--- config.mk ---
export PLATFORM = ihp-sg13g2
export DESIGN_NAME = uart_rx
export DESIGN_NICKNAME = d
export VERILOG_FILES = /design/src/rtl/uart_rx.sv
export SDC_FILE = /design/constraint.sdc
export NUM_CORES = 1
export LEC_CHECK = 0
export BUFFER_PORTS_ARGS = -buffer_cell sg13g2_buf_2
export CORE_MARGIN = 24
export CORE_UTILIZATION = 58
export DETAILED_ROUTE_END_ITERATION = 10
export PLACE_DENSITY = 0.81
export SKIP_CTS_REPAIR_TIMING = 1
export SYNTH_ARGS = -nofsm -noshare
export SYNTH_HDL_FRONTEND = slang
export SYNTH_SLANG_ARGS = --single-unit
--- constraint.sdc ---
create_clock -name clk -period 1.2 [get_ports clk]
set_input_delay 0 -clock clk [delete_from_list [all_inputs] [get_ports clk]]
set_output_delay 0 -clock clk [all_outputs]
set_load 0.005 [all_outputs]
--- src/rtl/uart_rx.sv ---
// UART receiver: 2-flop synchronised rx, 8N1 framing with optional parity, valid/ready output.
// Define UART_RX_MAJORITY_EN for 2-of-3 majority sampling around each bit centre.
module uart_rx #(
  parameter int OVERSAMPLE = 16,
  parameter int CNT_W      = 4
) (
  input  logic       clk,
  input  logic       ap_rstn,
  input  logic       rx,
  input  logic       pairty,
  output logic [7:0] data,
  output logic       ap_vaild,
  input  logic       ap_ready,
  output logic       parity_err,
  output logic       frame_err,
  output logic       overrun
);

  typedef enum logic [2:0] {IDLE, STAR, DATA, PARI, STOP, WAIT} state_t;

  localparam logic [CNT_W-1:0] LAST_CNT = CNT_W'(OVERSAMPLE - 1);

  state_t           state_q, state_d;
  logic             rx_meta_q, rx_s_q;
  logic [CNT_W-1:0] cnt_q, cnt_d;
  logic [2:0]       bit_q, bit_d;
  logic [7:0]       shift_q, shift_d;
  logic             par_en_q, par_en_d;
  logic             par_bad_q, par_bad_d;
  logic [7:0]       data_q, data_d;
  logic             valid_q, valid_d;
  logic             perr_q, perr_d;
  logic             ferr_q, ferr_d;
  logic             ovr_q, ovr_d;
  logic             sample_bit;

`ifdef UART_RX_MAJORITY_EN
  // Decision one count past the centre; after the start bit every later sample shifts by one too.
  localparam logic [CNT_W-1:0] START_CNT = CNT_W'(OVERSAMPLE / 2);
  logic [1:0] hist_q;

  always_ff @(posedge clk or negedge ap_rstn) begin
    if (!ap_rstn) begin
      hist_q <= 2'b11;
    end else begin
      hist_q <= {hist_q[0], rx_s_q};
    end
  end

  assign sample_bit = (hist_q[1] & hist_q[0]) | (hist_q[1] & rx_s_q) | (hist_q[0] & rx_s_q);
`else
  localparam logic [CNT_W-1:0] START_CNT = CNT_W'(OVERSAMPLE / 2 - 1);
  assign sample_bit = rx_s_q;
`endif

  always_comb begin
    state_d   = state_q;
    cnt_d     = cnt_q;
    bit_d     = bit_q;
    shift_d   = shift_q;
    par_en_d  = par_en_q;
    par_bad_d = par_bad_q;
    data_d    = data_q;
    valid_d   = valid_q;
    perr_d    = perr_q;
    ferr_d    = ferr_q;
    ovr_d     = ovr_q;

    if (valid_q && ap_ready) begin
      valid_d = 1'b0;
    end

    case (state_q)
      IDLE: begin
        if (!rx_s_q) begin
          state_d = STAR;
          cnt_d   = '0;
        end
      end
      STAR: begin
        cnt_d = cnt_q + 1'b1;
        if (cnt_q == START_CNT) begin
          if (sample_bit) begin
            state_d = IDLE;
          end else begin
            par_en_d = pairty;
            cnt_d    = '0;
            bit_d    = '0;
            state_d  = DATA;
          end
        end
      end
      DATA: begin
        cnt_d = cnt_q + 1'b1;
        if (cnt_q == LAST_CNT) begin
          cnt_d   = '0;
          shift_d = {sample_bit, shift_q[7:1]};
          bit_d   = bit_q + 1'b1;
          if (bit_q == 3'd7) begin
            state_d = par_en_q ? PARI : STOP;
          end
        end
      end
      PARI: begin
        cnt_d = cnt_q + 1'b1;
        if (cnt_q == LAST_CNT) begin
          cnt_d     = '0;
          par_bad_d = sample_bit ^ (^shift_q);
          state_d   = STOP;
        end
      end
      STOP: begin
        cnt_d = cnt_q + 1'b1;
        if (cnt_q == LAST_CNT) begin
          cnt_d   = '0;
          data_d  = shift_q;
          valid_d = 1'b1;
          perr_d  = par_en_q & par_bad_q;
          ferr_d  = ~sample_bit;
          // A completion coinciding with acceptance replaces the byte without overrun.
          if (valid_q && !ap_ready) begin
            ovr_d = 1'b1;
          end
          state_d = sample_bit ? IDLE : WAIT;
        end
      end
      WAIT: begin
        if (rx_s_q) begin
          state_d = IDLE;
        end
      end
      default: state_d = IDLE;
    endcase
  end

  always_ff @(posedge clk or negedge ap_rstn) begin
    if (!ap_rstn) begin
      rx_meta_q <= 1'b1;
      rx_s_q    <= 1'b1;
      state_q   <= IDLE;
      cnt_q     <= '0;
      bit_q     <= '0;
      shift_q   <= '0;
      par_en_q  <= 1'b0;
      par_bad_q <= 1'b0;
      data_q    <= 8'h00;
      valid_q   <= 1'b0;
      perr_q    <= 1'b0;
      ferr_q    <= 1'b0;
      ovr_q     <= 1'b0;
    end else begin
      rx_meta_q <= rx;
      rx_s_q    <= rx_meta_q;
      state_q   <= state_d;
      cnt_q     <= cnt_d;
      bit_q     <= bit_d;
      shift_q   <= shift_d;
      par_en_q  <= par_en_d;
      par_bad_q <= par_bad_d;
      data_q    <= data_d;
      valid_q   <= valid_d;
      perr_q    <= perr_d;
      ferr_q    <= ferr_d;
      ovr_q     <= ovr_d;
    end
  end

  assign data       = data_q;
  assign ap_vaild   = valid_q;
  assign parity_err = perr_q;
  assign frame_err  = ferr_q;
  assign overrun    = ovr_q;

endmodule

==> summary.md, run 1 <==
Setup repair after global routing could not meet its margin everywhere. For this run, the post-layout net count is 218. The fraction of layout cells with a size suffix above 1 came out at 0.180. The worst hold path cell count is 3, and the DRC violations left is 0. The largest net degree at the start of global routing was 9.

Tap insertion was completed with 0 tapcells. The row count was 18. Number of DRC markers in iteration 0: 152. The run gives 853 MHz as the maximum clock frequency. The tool flagged a number of max-cap violations equal to 0. Setup violations remaining at the end of the flow were counted as 0. In this run the deepest clock path goes through 2 buffers. The total global-route track usage is 0.0533.

The leakage power figure is 112 nW, and the via density per instance is 6.26. The post-synthesis share of cell area spent on xor and xnor gates is 0.0421, and the leftover overflow at the end of global routing is 0. The floorplan step defined a core boundary enclosing 0.00496 mm2. The critical path ends at state_q[2]$_DFFE_PN0P_.

The number of CTS-inserted buffers came out at 9. The flow ran to the end, and the final reports show no timing, DRC or antenna violations. 17 I/O pins were placed.

Tracing the worst setup path back leads to its startpoint at cnt_q[1]$_DFFE_PN0P_. After synthesis, the largest family of logic cells by area is simple AND/OR/NAND/NOR gates. The tools report the kind of start point of the critical path as a flop. The remaining max-slew budget at the tightest pin came out at 0.914.

The part of the Yosys area used for sequential elements is 0.537, and the worst reg2reg path depth is 6. Setup slack on the critical path of the routed design comes to 0.0279 ns. The initial antenna violation count was 0; the number of port buffers was 16. The per-cell routed wire length is 24.2 um. The area of the mapped netlist is 0.00310 mm2.

In this run, placement finished with an instance count of 195. The detailed-route wire length was 5250 um. By startpoint and endpoint, the worst setup path is classified as flop to flop.

For the final number of max-transition violations, the log shows 0. The min-delay analysis places its worst path in the category input pin to flop. The overall die width is 121 um.

The total power divided by cell area came out at 887 mW/mm2. The run gives 0 as the number of hold violations in the final report. The startpoint identified for the worst register-to-register timing path is cnt_q[1]$_DFFE_PN0P_. The number of antenna diodes in the final layout is 0. The compound-cell area share of the yosys netlist is 0.113, and the average footprint of a synthesized cell is 19.0 um2.

The shortest period the worst path allows came out at 1.17 ns. Remaining number of nets flagged by the antenna check after routing: 0. The tightest hold path in the finished design has a slack of 0.0164 ns. When the netlist entered floorplanning its net count stood at 168.

Clock skew on the completed layout was measured at 0.00711 ns. The run gives 30 as the number of distinct library cells after synthesis. The run gives 1,358 as the total vias in the final route. The tools report the overall power consumption as 0.00316 W. The worst path required time came out at 1.29 ns. The area fraction in and, or, nand and nor cells after synthesis is 0.140, and the number of standard cells in the final layout excluding fillers is 217.

For the worst setup path, the data arrival time is 1.27 ns. The worst setup path is captured at a flop. The initial core utilization is 0.625, and the final clock period utilization by the worst path is 0.977. The total half-perimeter wirelength after legalization and detailed placement is 3900 um.

Across all register-to-register paths, the minimum setup slack is 0.03 ns. The library cell used as clock root buffer is sg13g2_buf_4. At the end of routability-driven placement, the weighted congestion stood at 0.469.

The worst-case IR drop observed on VDD is 5.79 mV. The clock transition at the registers of the reported paths came out at 0.04 ns. TritonCTS built the clock tree. The area growth from synthesis to layout is 14.9%. Before antenna repair, the detailed router went through 4 iterations. For the worst-skew pair, the clock arrives at the later sink with an insertion delay of 0.22 ns. In this run the number of H-tree levels came out at 3.

The via count of the first global-routing pass came out at 1,384. The endpoint identified for the worst register-to-register timing path is state_q[2]$_DFFE_PN0P_. Clock sink count: 34. The first global-routing pass estimated 8680 um of wire. The slew at the pin with the worst max-slew slack came out at 0.215 ns. The die is 121 um tall. Counting flops and latches in the post-synthesis netlist gives 34. For the number of warnings issued by yosys, the log shows 1. Mux share of post-synthesis cell area: 0.113. The full die area is 0.0147 mm2, and the max-fanout violation count is 0. After technology mapping, the gate count stands at 163. Of all nets on the critical path, the largest fanout is 7. At the placement stage, the worst setup path has a slack of 0.0455 ns.
[per-layer routing]
layer / vias to the layer above / GRT usage / routed length (um)
Metal4: 0 / 0 / 179
Metal1: 696 / - / -
Metal2: 617 / 0.143 / 2960
Metal3: 45 / 0.0777 / 2110
Metal5: - / 0 / 0
[layout by cell type, fill, tap and decap left out, types with 2 or more instances in the layout]
cell type and n:
sg13g2_a21oi_1 11, sg13g2_nand3_1 8, sg13g2_dfrbpq_1 34, sg13g2_and2_1 3, sg13g2_nor2_2 3, sg13g2_buf_2 19
sg13g2_nor2b_1 4, sg13g2_buf_1 24, sg13g2_nor2_1 9, sg13g2_nand2_1 11, sg13g2_a221oi_1 3, sg13g2_buf_4 9
sg13g2_mux2_2 3, sg13g2_o21ai_1 15, sg13g2_a21o_1 3, sg13g2_dlygate4sd3_1 3, sg13g2_nand2b_1 3, sg13g2_xnor2_1 8
sg13g2_mux2_1 16, sg13g2_nor3_1 2, sg13g2_a22oi_1 3, sg13g2_inv_1 13
[worst max-delay path, cell delays in order (launching register included)]
cell and delay (ns):
sg13g2_dfrbpq_1 0.23, sg13g2_and3_2 0.20, sg13g2_nand3_1 0.11, sg13g2_o21ai_1 0.22, sg13g2_buf_1 0.13, sg13g2_and2_1 0.10, sg13g2_a21oi_1 0.06
[area by class of cell]
cell class | count | area [um2]
flip-flops and latches | 34 | 1670
fillers | 210 | 1400
multi-input cells | 113 | 1270
repair buffers | 47 | 419
clock buffers | 9 | 131
inverters | 8 | 45.4
clock inverters | 6 | 32.7
[where the power goes]
group	switching, W	internal, W	total (W)
Sequential	0.000108	0.00172	0.00183
Clock	0.000278	0.000290	0.000568
Combinational	0.000437	0.000326	0.000763
Total	0.000823	0.00234	0.00316
[through the flow]
stage | area (um2) | setup TNS [ns] | utilization
after floorplan | 3100 | 0 | -
after global routing | 3560 | -0.0330 | 0.718
final | 3560 | 0 | 0.718
after global placement | 3310 | 0 | 0.668
after detailed placement | 3310 | 0 | 0.668
after CTS | 3480 | 0 | 0.701
[state kept, by name, summed over array words and instances (netlist names)]
signal      flops
data            8
shift_q         8
cnt_q           4
bit_q           3
state_q         3
ap_vaild        1
frame_err       1
overrun         1
par_bad_q       1
par_en_q        1
parity_err      1
rx_meta_q       1
rx_s_q          1
[worst min path at each step]
stage | from | end | slack (ns)
2_1_floorplan | rx | rx_meta_q$_DFF_PN1_ | 0.05
3_3_place_gp | rx | rx_meta_q$_DFF_PN1_ | 0.11
3_5_place_dp | rx | rx_meta_q$_DFF_PN1_ | 0.11
4_1_cts | rx | rx_meta_q$_DFF_PN1_ | -0.11
5_1_grt | ap_ready | ap_vaild$_DFF_PN0_ | 0.01
6_report | ap_ready | overrun$_DFFE_PN0P_ | 0.02
[synthesized netlist by cell type]
cell             instances  share of area
sg13g2_nor2b_1           4          0.012
sg13g2_nor4_1            1         0.0035
sg13g2_nand2b_1          3         0.0088
sg13g2_a22oi_1           3          0.010
sg13g2_a221oi_1          3          0.014
sg13g2_a21oi_1          11          0.032
sg13g2_nor3_1            2         0.0059
sg13g2_nor2_1           10          0.023
sg13g2_buf_2             2         0.0059
sg13g2_nor2_2            2         0.0070
sg13g2_and3_1            1         0.0041
sg13g2_nand2_1          11          0.026
sg13g2_nor2b_2           1         0.0041
sg13g2_xnor2_1           8          0.037
sg13g2_inv_1             8          0.014
sg13g2_dfrbpq_1         34           0.54
sg13g2_or2_2             1         0.0035
sg13g2_buf_1             1         0.0023
sg13g2_nand3b_1          1         0.0041
sg13g2_or2_1             1         0.0029
sg13g2_xor2_1            1         0.0047
sg13g2_buf_4             2         0.0094
sg13g2_nand4_1           1         0.0035
sg13g2_o21ai_1          15          0.044
sg13g2_mux2_2            3          0.019
sg13g2_mux2_1           16          0.094
sg13g2_and2_1            3         0.0088
sg13g2_a21o_1            3          0.012
sg13g2_nand3_1           8          0.023
sg13g2_buf_8             3          0.023
[cell families (layout without fill, tap and decap cells)]
logic type | Yosys count | in the layout
buf+inv | 16 | 70
xor+xnor | 9 | 9
simple gates | 50 | 50
flops | 34 | 34
compound gates | 35 | 35
mux | 19 | 19
Note: power is estimated with default switching activity, not from simulation.
==> inputs of run 2 (changes only) <==
--- a/config.mk
+++ b/config.mk
@@ -6,10 +6,13 @@
 export NUM_CORES = 1
 export LEC_CHECK = 0
 export BUFFER_PORTS_ARGS = -buffer_cell sg13g2_buf_2
+export CELL_PAD_IN_SITES_DETAIL_PLACEMENT = 1
+export CELL_PAD_IN_SITES_GLOBAL_PLACEMENT = 1
 export CORE_MARGIN = 24
-export CORE_UTILIZATION = 58
+export CORE_UTILIZATION = 48
 export DETAILED_ROUTE_END_ITERATION = 10
-export PLACE_DENSITY = 0.81
+export PLACE_DENSITY_LB_ADDON = 0.1
+export SETUP_SLACK_MARGIN = 0.4
 export SKIP_CTS_REPAIR_TIMING = 1
 export SYNTH_ARGS = -nofsm -noshare
 export SYNTH_HDL_FRONTEND = slang
==> run 2 against run 1 <==
Combinational power rose by 39%. Global-route usage shrank 0.11 points. Sequential power about the same. Register-to-register slack better by 0.06 ns. Routed wire length up 20%. Die area increased by 12%. Critical path type unchanged. Largest cell class unchanged. Highest routed layer unchanged.
==> summary.md, run 2 (synthesis results as in run 1) <==
The run finished with clean final reports. For the Metal2 routed wirelength after detailed routing, the log shows 3400 um. The worst hold path passes through 0 cells.

Minimum setup slack among reg-to-reg paths: 0.09 ns. In the layout the commonest cells are 37 x sg13g2_buf_1, 24 x sg13g2_dfrbpq_1, 24 x sg13g2_buf_2, 16 x sg13g2_mux2_1, 15 x sg13g2_o21ai_1. The total half-perimeter wirelength after legalization and detailed placement is 4170 um.

The die covers 0.0165 mm2. STA classifies the critical path endpoint as a flop. The run gives 0 as the number of well taps. The count of nets left with antenna violations once routing finished came out at 0. The clock sink count came out at 34. Setup repair after global routing could not meet its margin everywhere. The first routing iteration left 49 violations. Counting cells, the worst reg-to-reg path comes to 6. Summed over all layers, the routed wires come to 6320 um.

The tools report the number of hold violations in the final report as 0. The classification of the worst setup path was flop to flop. The tools report the row count as 20. The design draws 0.00351 W. Setup violations remaining at the end of the flow were counted as 0.

The logs give 0.196 ns for the worst hold slack and 79 um for the length of routed Metal4 wiring. The shortest period the worst path allows is 1.11 ns. During placement, the flow inserted port buffers numbering 16. Top-level I/O count: 17. Leaving out fill and tap cells, the most frequent cell in the layout is sg13g2_buf_1.

The fraction of layout cells with a size suffix above 1 works out to 0.289. The final clock period utilization by the worst path is 0.929, and the slew at the pin with the worst max-slew slack is 0.278 ns. The tools report the critical register-to-register path endpoint as state_q[1]$_DFFE_PN0P_.

The worst min-delay path class is flop to flop. The analysis attributes to cell leakage a power of 134 nW. The net count of the finished layout is 242. The DRC violations left is 0. Dividing the detail-routed wire length by the instance count gives 26.1 um. TritonCTS built the clock tree. The maximum net fanout on the critical path came out at 7. The logs give 9 for the number of CTS-inserted buffers and 0.0521 for the total global-route track usage. The run gives 1.19 ns as the critical path data arrival time.

The logs give 3 for the CTS H-tree depth and 0.00131 mm2 for the footprint of the multi-input gates. The total area inside the core boundary comes to 0.00606 mm2. The remaining max-slew budget at the tightest pin came out at 0.889. The final estimated routing congestion in global placement is 0.489, and the synthesis-to-layout area growth is 26.6%. Clock latency on the worst-skew pair, taken at its later pin, is 0.23 ns. The reported max-cap violation count was 0; the initial antenna violation count was 0. Detailed routing placed a total of 2840 um of wire on Metal3. In this run the most critical hold path is launched from rx_meta_q$_DFF_PN1_.

The library cell used as clock root buffer was sg13g2_buf_4. The startpoint of the most critical register-to-register path is cnt_q[1]$_DFFE_PN0P_. Across the VDD grid, the largest voltage drop is 5.68 mV. The total power divided by cell area was 895 mW/mm2; the via density per instance was 5.96.

The total overflow left after global routing is 0. The number of fillers in the final layout came out at 386. The terminating pin of the worst hold path is rx_s_q$_DFF_PN1_. The clock transition at the registers of the reported paths was 0.04 ns. The initial core utilization was 0.512. The die is 128 um tall.

STA puts the critical path data required time at 1.28 ns. For the number of buffers on the longest clock path, the log shows 2. The die is 128 um wide. For the final database, setup skew stands at 0.00622 ns.

The run gives 0.00168 mm2 as the area used by sequential logic in the layout. Across all layers, the routed design uses 1,442 vias. The run gives 1,479 as the via count of the first global-routing pass. The worst setup path is launched from a flop.

The final number of max-transition violations is 0. The max-fanout violation count is 0, and the number of iterations in the first detailed-routing pass is 4. Entering global routing, the biggest net connects 9 pins. The tools report the antenna diode count as 0. Timing would allow up to 897 MHz. The first global-routing pass estimated 9330 um of wire.
[run 2: cell types whose count changed in the layout (fill, tap and decap cells not counted), moves of 3 or more]
| cell | before | now |
|---|---|---|
| sg13g2_nor2b_2 | 1 | 4 |
| sg13g2_buf_8 | 1 | 7 |
| sg13g2_dfrbpq_2 | 0 | 10 |
| sg13g2_nand2_1 | 11 | 8 |
| sg13g2_dfrbpq_1 | 34 | 24 |
| sg13g2_buf_1 | 24 | 37 |
| sg13g2_nor2b_1 | 4 | 1 |
| sg13g2_nand2_2 | 0 | 3 |
| sg13g2_buf_2 | 19 | 24 |
[run 2: stage by stage]
| stage | utilization | area [um2] | setup TNS (ns) | instances | setup slack, ns |
|---|---|---|---|---|---|
| after floorplan | - | 3110 | 0 | 163 | 0.134 |
| after detailed placement | 0.549 | 3330 | -0.0565 | 195 | -0.0438 |
| after CTS | 0.577 | 3500 | -0.142 | 211 | -0.0791 |
| after global placement | 0.549 | 3330 | 0 | 195 | 0.0401 |
| final | 0.648 | 3920 | 0 | 242 | 0.0854 |
| after global routing | 0.648 | 3920 | 0 | 242 | 0.00672 |
[run 2: worst max-delay path by stage]
stage                             endpoint            startpoint  cells after the start
floorplan            frame_err$_DFFE_PN0P_  cnt_q[0]$_DFFE_PN0P_                      6
global placement    state_q[1]$_DFFE_PN0P_  cnt_q[2]$_DFFE_PN0P_                      5
detailed placement  state_q[1]$_DFFE_PN0P_  cnt_q[0]$_DFFE_PN0P_                      5
CTS                 state_q[1]$_DFFE_PN0P_  cnt_q[0]$_DFFE_PN0P_                      5
global route          bit_q[1]$_DFFE_PN0P_  cnt_q[1]$_DFFE_PN0P_                      7
finish              state_q[1]$_DFFE_PN0P_  cnt_q[1]$_DFFE_PN0P_                      6
[run 2: layout make-up]
cell class | instances | share of cell area
clock buffer | 10 | 0.0351
timing repair buffer | 71 | 0.181
multi-input combinational | 113 | 0.335
inverter | 8 | 0.0120
sequential | 34 | 0.429
clock inverter | 6 | 0.00832
[run 2: worst max-delay path: stages (launching register included)]
cell and delay, ns:
sg13g2_dfrbpq_2 0.21, sg13g2_and3_2 0.20, sg13g2_nand3_1 0.10, sg13g2_o21ai_1 0.10, sg13g2_buf_2 0.12, sg13g2_a22oi_1 0.08, sg13g2_o21ai_1 0.15
[run 2: report_power, final]
part           internal [W]  total (W)  switching (W)
combinational      0.000524    0.00106       0.000533
clock              0.000299   0.000592       0.000293
sequential          0.00174    0.00186       0.000123
total               0.00256    0.00351       0.000950
[run 2: per-layer routing]
| metal | share of wire | track usage | vias to the layer above |
|---|---|---|---|
| Metal4 | 0.013 | 0.000573 | 0 |
| Metal2 | 0.54 | 0.124 | 677 |
| Metal5 | 0 | 0 | - |
| Metal1 | - | - | 746 |
| Metal3 | 0.45 | 0.0879 | 19 |
==> inputs of run 3 (changes only) <==
--- a/config.mk
+++ b/config.mk
@@ -11,7 +11,7 @@
 export CORE_MARGIN = 24
 export CORE_UTILIZATION = 48
 export DETAILED_ROUTE_END_ITERATION = 10
-export PLACE_DENSITY_LB_ADDON = 0.1
+export PLACE_DENSITY = 0.78
 export SETUP_SLACK_MARGIN = 0.4
 export SKIP_CTS_REPAIR_TIMING = 1
 export SYNTH_ARGS = -nofsm -noshare
==> run 3 against run 2 <==
Setup slack lost 0.028 ns. Sequential share of layout area grew 0.59 points. Count of clock-buffer cells in the layout shrank 1. Non-clock buffer count shrank 7. First-iteration DRC count grew to 3.4 times the previous value. Clock power shrank 2%. Final area shrank 1.6%.
==> summary.md, run 3 (synthesis results as in run 1) <==
The share of power burned in combinational logic is 0.318, and the clock insertion delay at the later pin of the skew report is 0.22 ns. At the worst endpoint, the arrival time is 1.22 ns. Setup slack on the worst reg-to-reg path comes out at 0.06 ns. For the cell-internal power, the log shows 0.00257 W. The floorplan step defined a die boundary enclosing 0.0165 mm2. The clock share of power is 0.163, and the total half-perimeter wirelength after legalization and detailed placement is 4470 um. The number of fillers in the final layout is 383, and the max-fanout violation count is 0.

The logs give 6.81 mV for the worst ir drop on vdd and 875 MHz for the maximum clock frequency. After detailed routing, the number of vias per cell comes to 6.31. Number of CTS-inserted buffers: 9.

The run finished with clean final reports. The height of the die was 128 um; the initial antenna violation count was 0. Entering global routing, the biggest net connects 9 pins.

The count of buffers added on input and output ports is 16. For the pin with the worst max-slew slack, the measured transition is 0.242 ns. The total global-route track usage was 0.0532; the final layout net count was 235. The run gives 1.28 ns as the worst path required time. The remaining max-slew budget at the tightest pin came out at 0.903. Worst min-delay path class: input pin to asynchronous set/reset pin. The clock passes through at most 2 buffers. In the final timing run, aggregate negative setup slack is 0 ns. The final clock period utilization by the worst path was 0.952; the synthesis-to-layout area growth was 24.6%. In the layout the commonest cells are 30 x sg13g2_buf_1, 26 x sg13g2_dfrbpq_1, 23 x sg13g2_buf_2, 16 x sg13g2_mux2_1, 15 x sg13g2_o21ai_1. The leakage power figure is 139 nW.

The fraction of layout cells with a size suffix above 1 was 0.295; the final estimated routing congestion in global placement was 0.466. Kind of capture point of the worst setup path: a flop. In this run, the number of DRC markers left after iteration 0 of detailed routing was 167. Counting cells, the worst reg-to-reg path comes to 7. The launching element of the worst setup path is cnt_q[1]$_DFFE_PN0P_. The logs give 0 for the remaining number of nets flagged by the antenna check after routing and 0.0113 ns for the worst hold slack.

The overall die width works out to 128 um. Setup violations remaining at the end of the flow were counted as 0. The clock tree synthesis step divided the H-tree into 3 levels. The largest individual stage delay along the critical path comes from the cell sg13g2_dfrbpq_2. For the finished layout, the period the worst path requires is 1.14 ns. The capture point of the worst path was state_q[1]$_DFFE_PN0P_. The tools report the antenna diode count as 0. The per-cell routed wire length works out to 29.3 um. Setup repair after global routing could not meet its margin everywhere. In this run the count of I/O pins placed on the die edge is 17. The detailed-route wire length was 6860 um. The clock transition at the registers of the reported paths is 0.04 ns. TritonCTS built the clock tree. Walking the worst path, the cells encountered are and3_2, buf_2, a221oi_1, o21ai_1, buf_2, a22oi_1, o21ai_1. The worst setup path is launched from a flop. For this design, the sink count on the clock tree is 34. The detailed router placed 1,476 vias in this run. The core area was 0.00606 mm2; the largest stage delay on the critical path was 0.21 ns. The first global-routing pass estimated 9440 um of wire. The tools report the number of hold violations in the final report as 0. The classification of the worst setup path was flop to flop. The fraction of power consumed by sequential logic was 0.519. Most common library cell in the layout ignoring fill and taps: sg13g2_buf_1. Library cell used as clock root buffer: sg13g2_buf_4.

The startpoint identified for the worst register-to-register timing path is cnt_q[1]$_DFFE_PN0P_. Across the placement rows, the number of tap cells is 0. Reported max-cap violation count: 0. The number of iterations in the first detailed-routing pass came out at 4. For the via count of the first global-routing pass, the log shows 1,441. The final number of max-transition violations is 0. The floorplan has 20 rows. The DRC violations left is 0.

In this run the critical register-to-register path is captured at state_q[1]$_DFFE_PN0P_. In this run the power density over the cells is 925 mW/mm2. Switching component of the power: 0.00101 W. Across the routed clock network, the largest skew measured is 0.00506 ns. The net switching share of the total power works out to 0.282. The initial core utilization came out at 0.512. In this run the worst path has a maximum fanout of 7. Global routing finished with a remaining overflow of 0.
## run 3: changes by cell type in the layout (fill, tap and decap cells not counted), sizes merged
cell / delta
buf: -6
dlygate4sd3: -2
## run 3: area by class of cell
cell class	instances	area (um2)	share of cell area
inverters	8	45.4	0.0117
multi-input cells	113	1320	0.342
clock buffers	9	131	0.0338
repair buffers	64	653	0.169
clock inverters	6	32.7	0.00845
flip-flops and latches	34	1680	0.435
## run 3: worst min path at each step
| stage | from | to | slack (ns) | cells past startpoint |
|---|---|---|---|---|
| 4_1_cts | rx | rx_meta_q$_DFF_PN1_ | -0.12 | 2 |
| 2_1_floorplan | rx | rx_meta_q$_DFF_PN1_ | 0.05 | 1 |
| 3_3_place_gp | rx | rx_meta_q$_DFF_PN1_ | 0.12 | 2 |
| 5_1_grt | ap_rstn | shift_q[0]$_DFFE_PN0P_ | -0.002 | 1 |
| 6_report | ap_rstn | shift_q[2]$_DFFE_PN0P_ | 0.01 | 1 |
| 3_5_place_dp | rx | rx_meta_q$_DFF_PN1_ | 0.12 | 2 |
## run 3: per-layer routing
metal | routed length, um | vias up | GRT usage
Metal4 | 209 | 0 | 0
Metal1 | - | 727 | -
Metal5 | 0 | - | 0
Metal2 | 3920 | 711 | 0.143
Metal3 | 2730 | 38 | 0.0776
## run 3: stage by stage
stage / instances / worst slack, ns / area (um2) / power, W / utilization
after floorplan: 163 / 0.134 / 3110 / 0.00241 / -
after global placement: 194 / 0.0854 / 3320 / 0.00253 / 0.548
after detailed placement: 194 / 0.0581 / 3320 / 0.00259 / 0.548
after CTS: 209 / 0.0408 / 3480 / 0.00318 / 0.575
after global routing: 234 / 0.0218 / 3860 / 0.00377 / 0.637
final: 234 / 0.0571 / 3860 / 0.00357 / 0.637
## run 3: critical path: cells and delay by family (launching register included)
kind | cells | cell delay [ns]
AOI/OAI and AO/OA | 4 | 0.36
buffers and inverters | 2 | 0.24
DFF | 1 | 0.21
and+or+nand+nor | 1 | 0.19
## run 3: power groups by stage
stage	Sequential [W]	Combinational, W	Clock (W)
after floorplan	0.00181	0.000598	0
after global placement	0.00184	0.000696	0
after detailed placement	0.00184	0.000751	0
after CTS	0.00182	0.000761	0.000595
after global routing	0.00187	0.00124	0.000661
final	0.00185	0.00114	0.000583
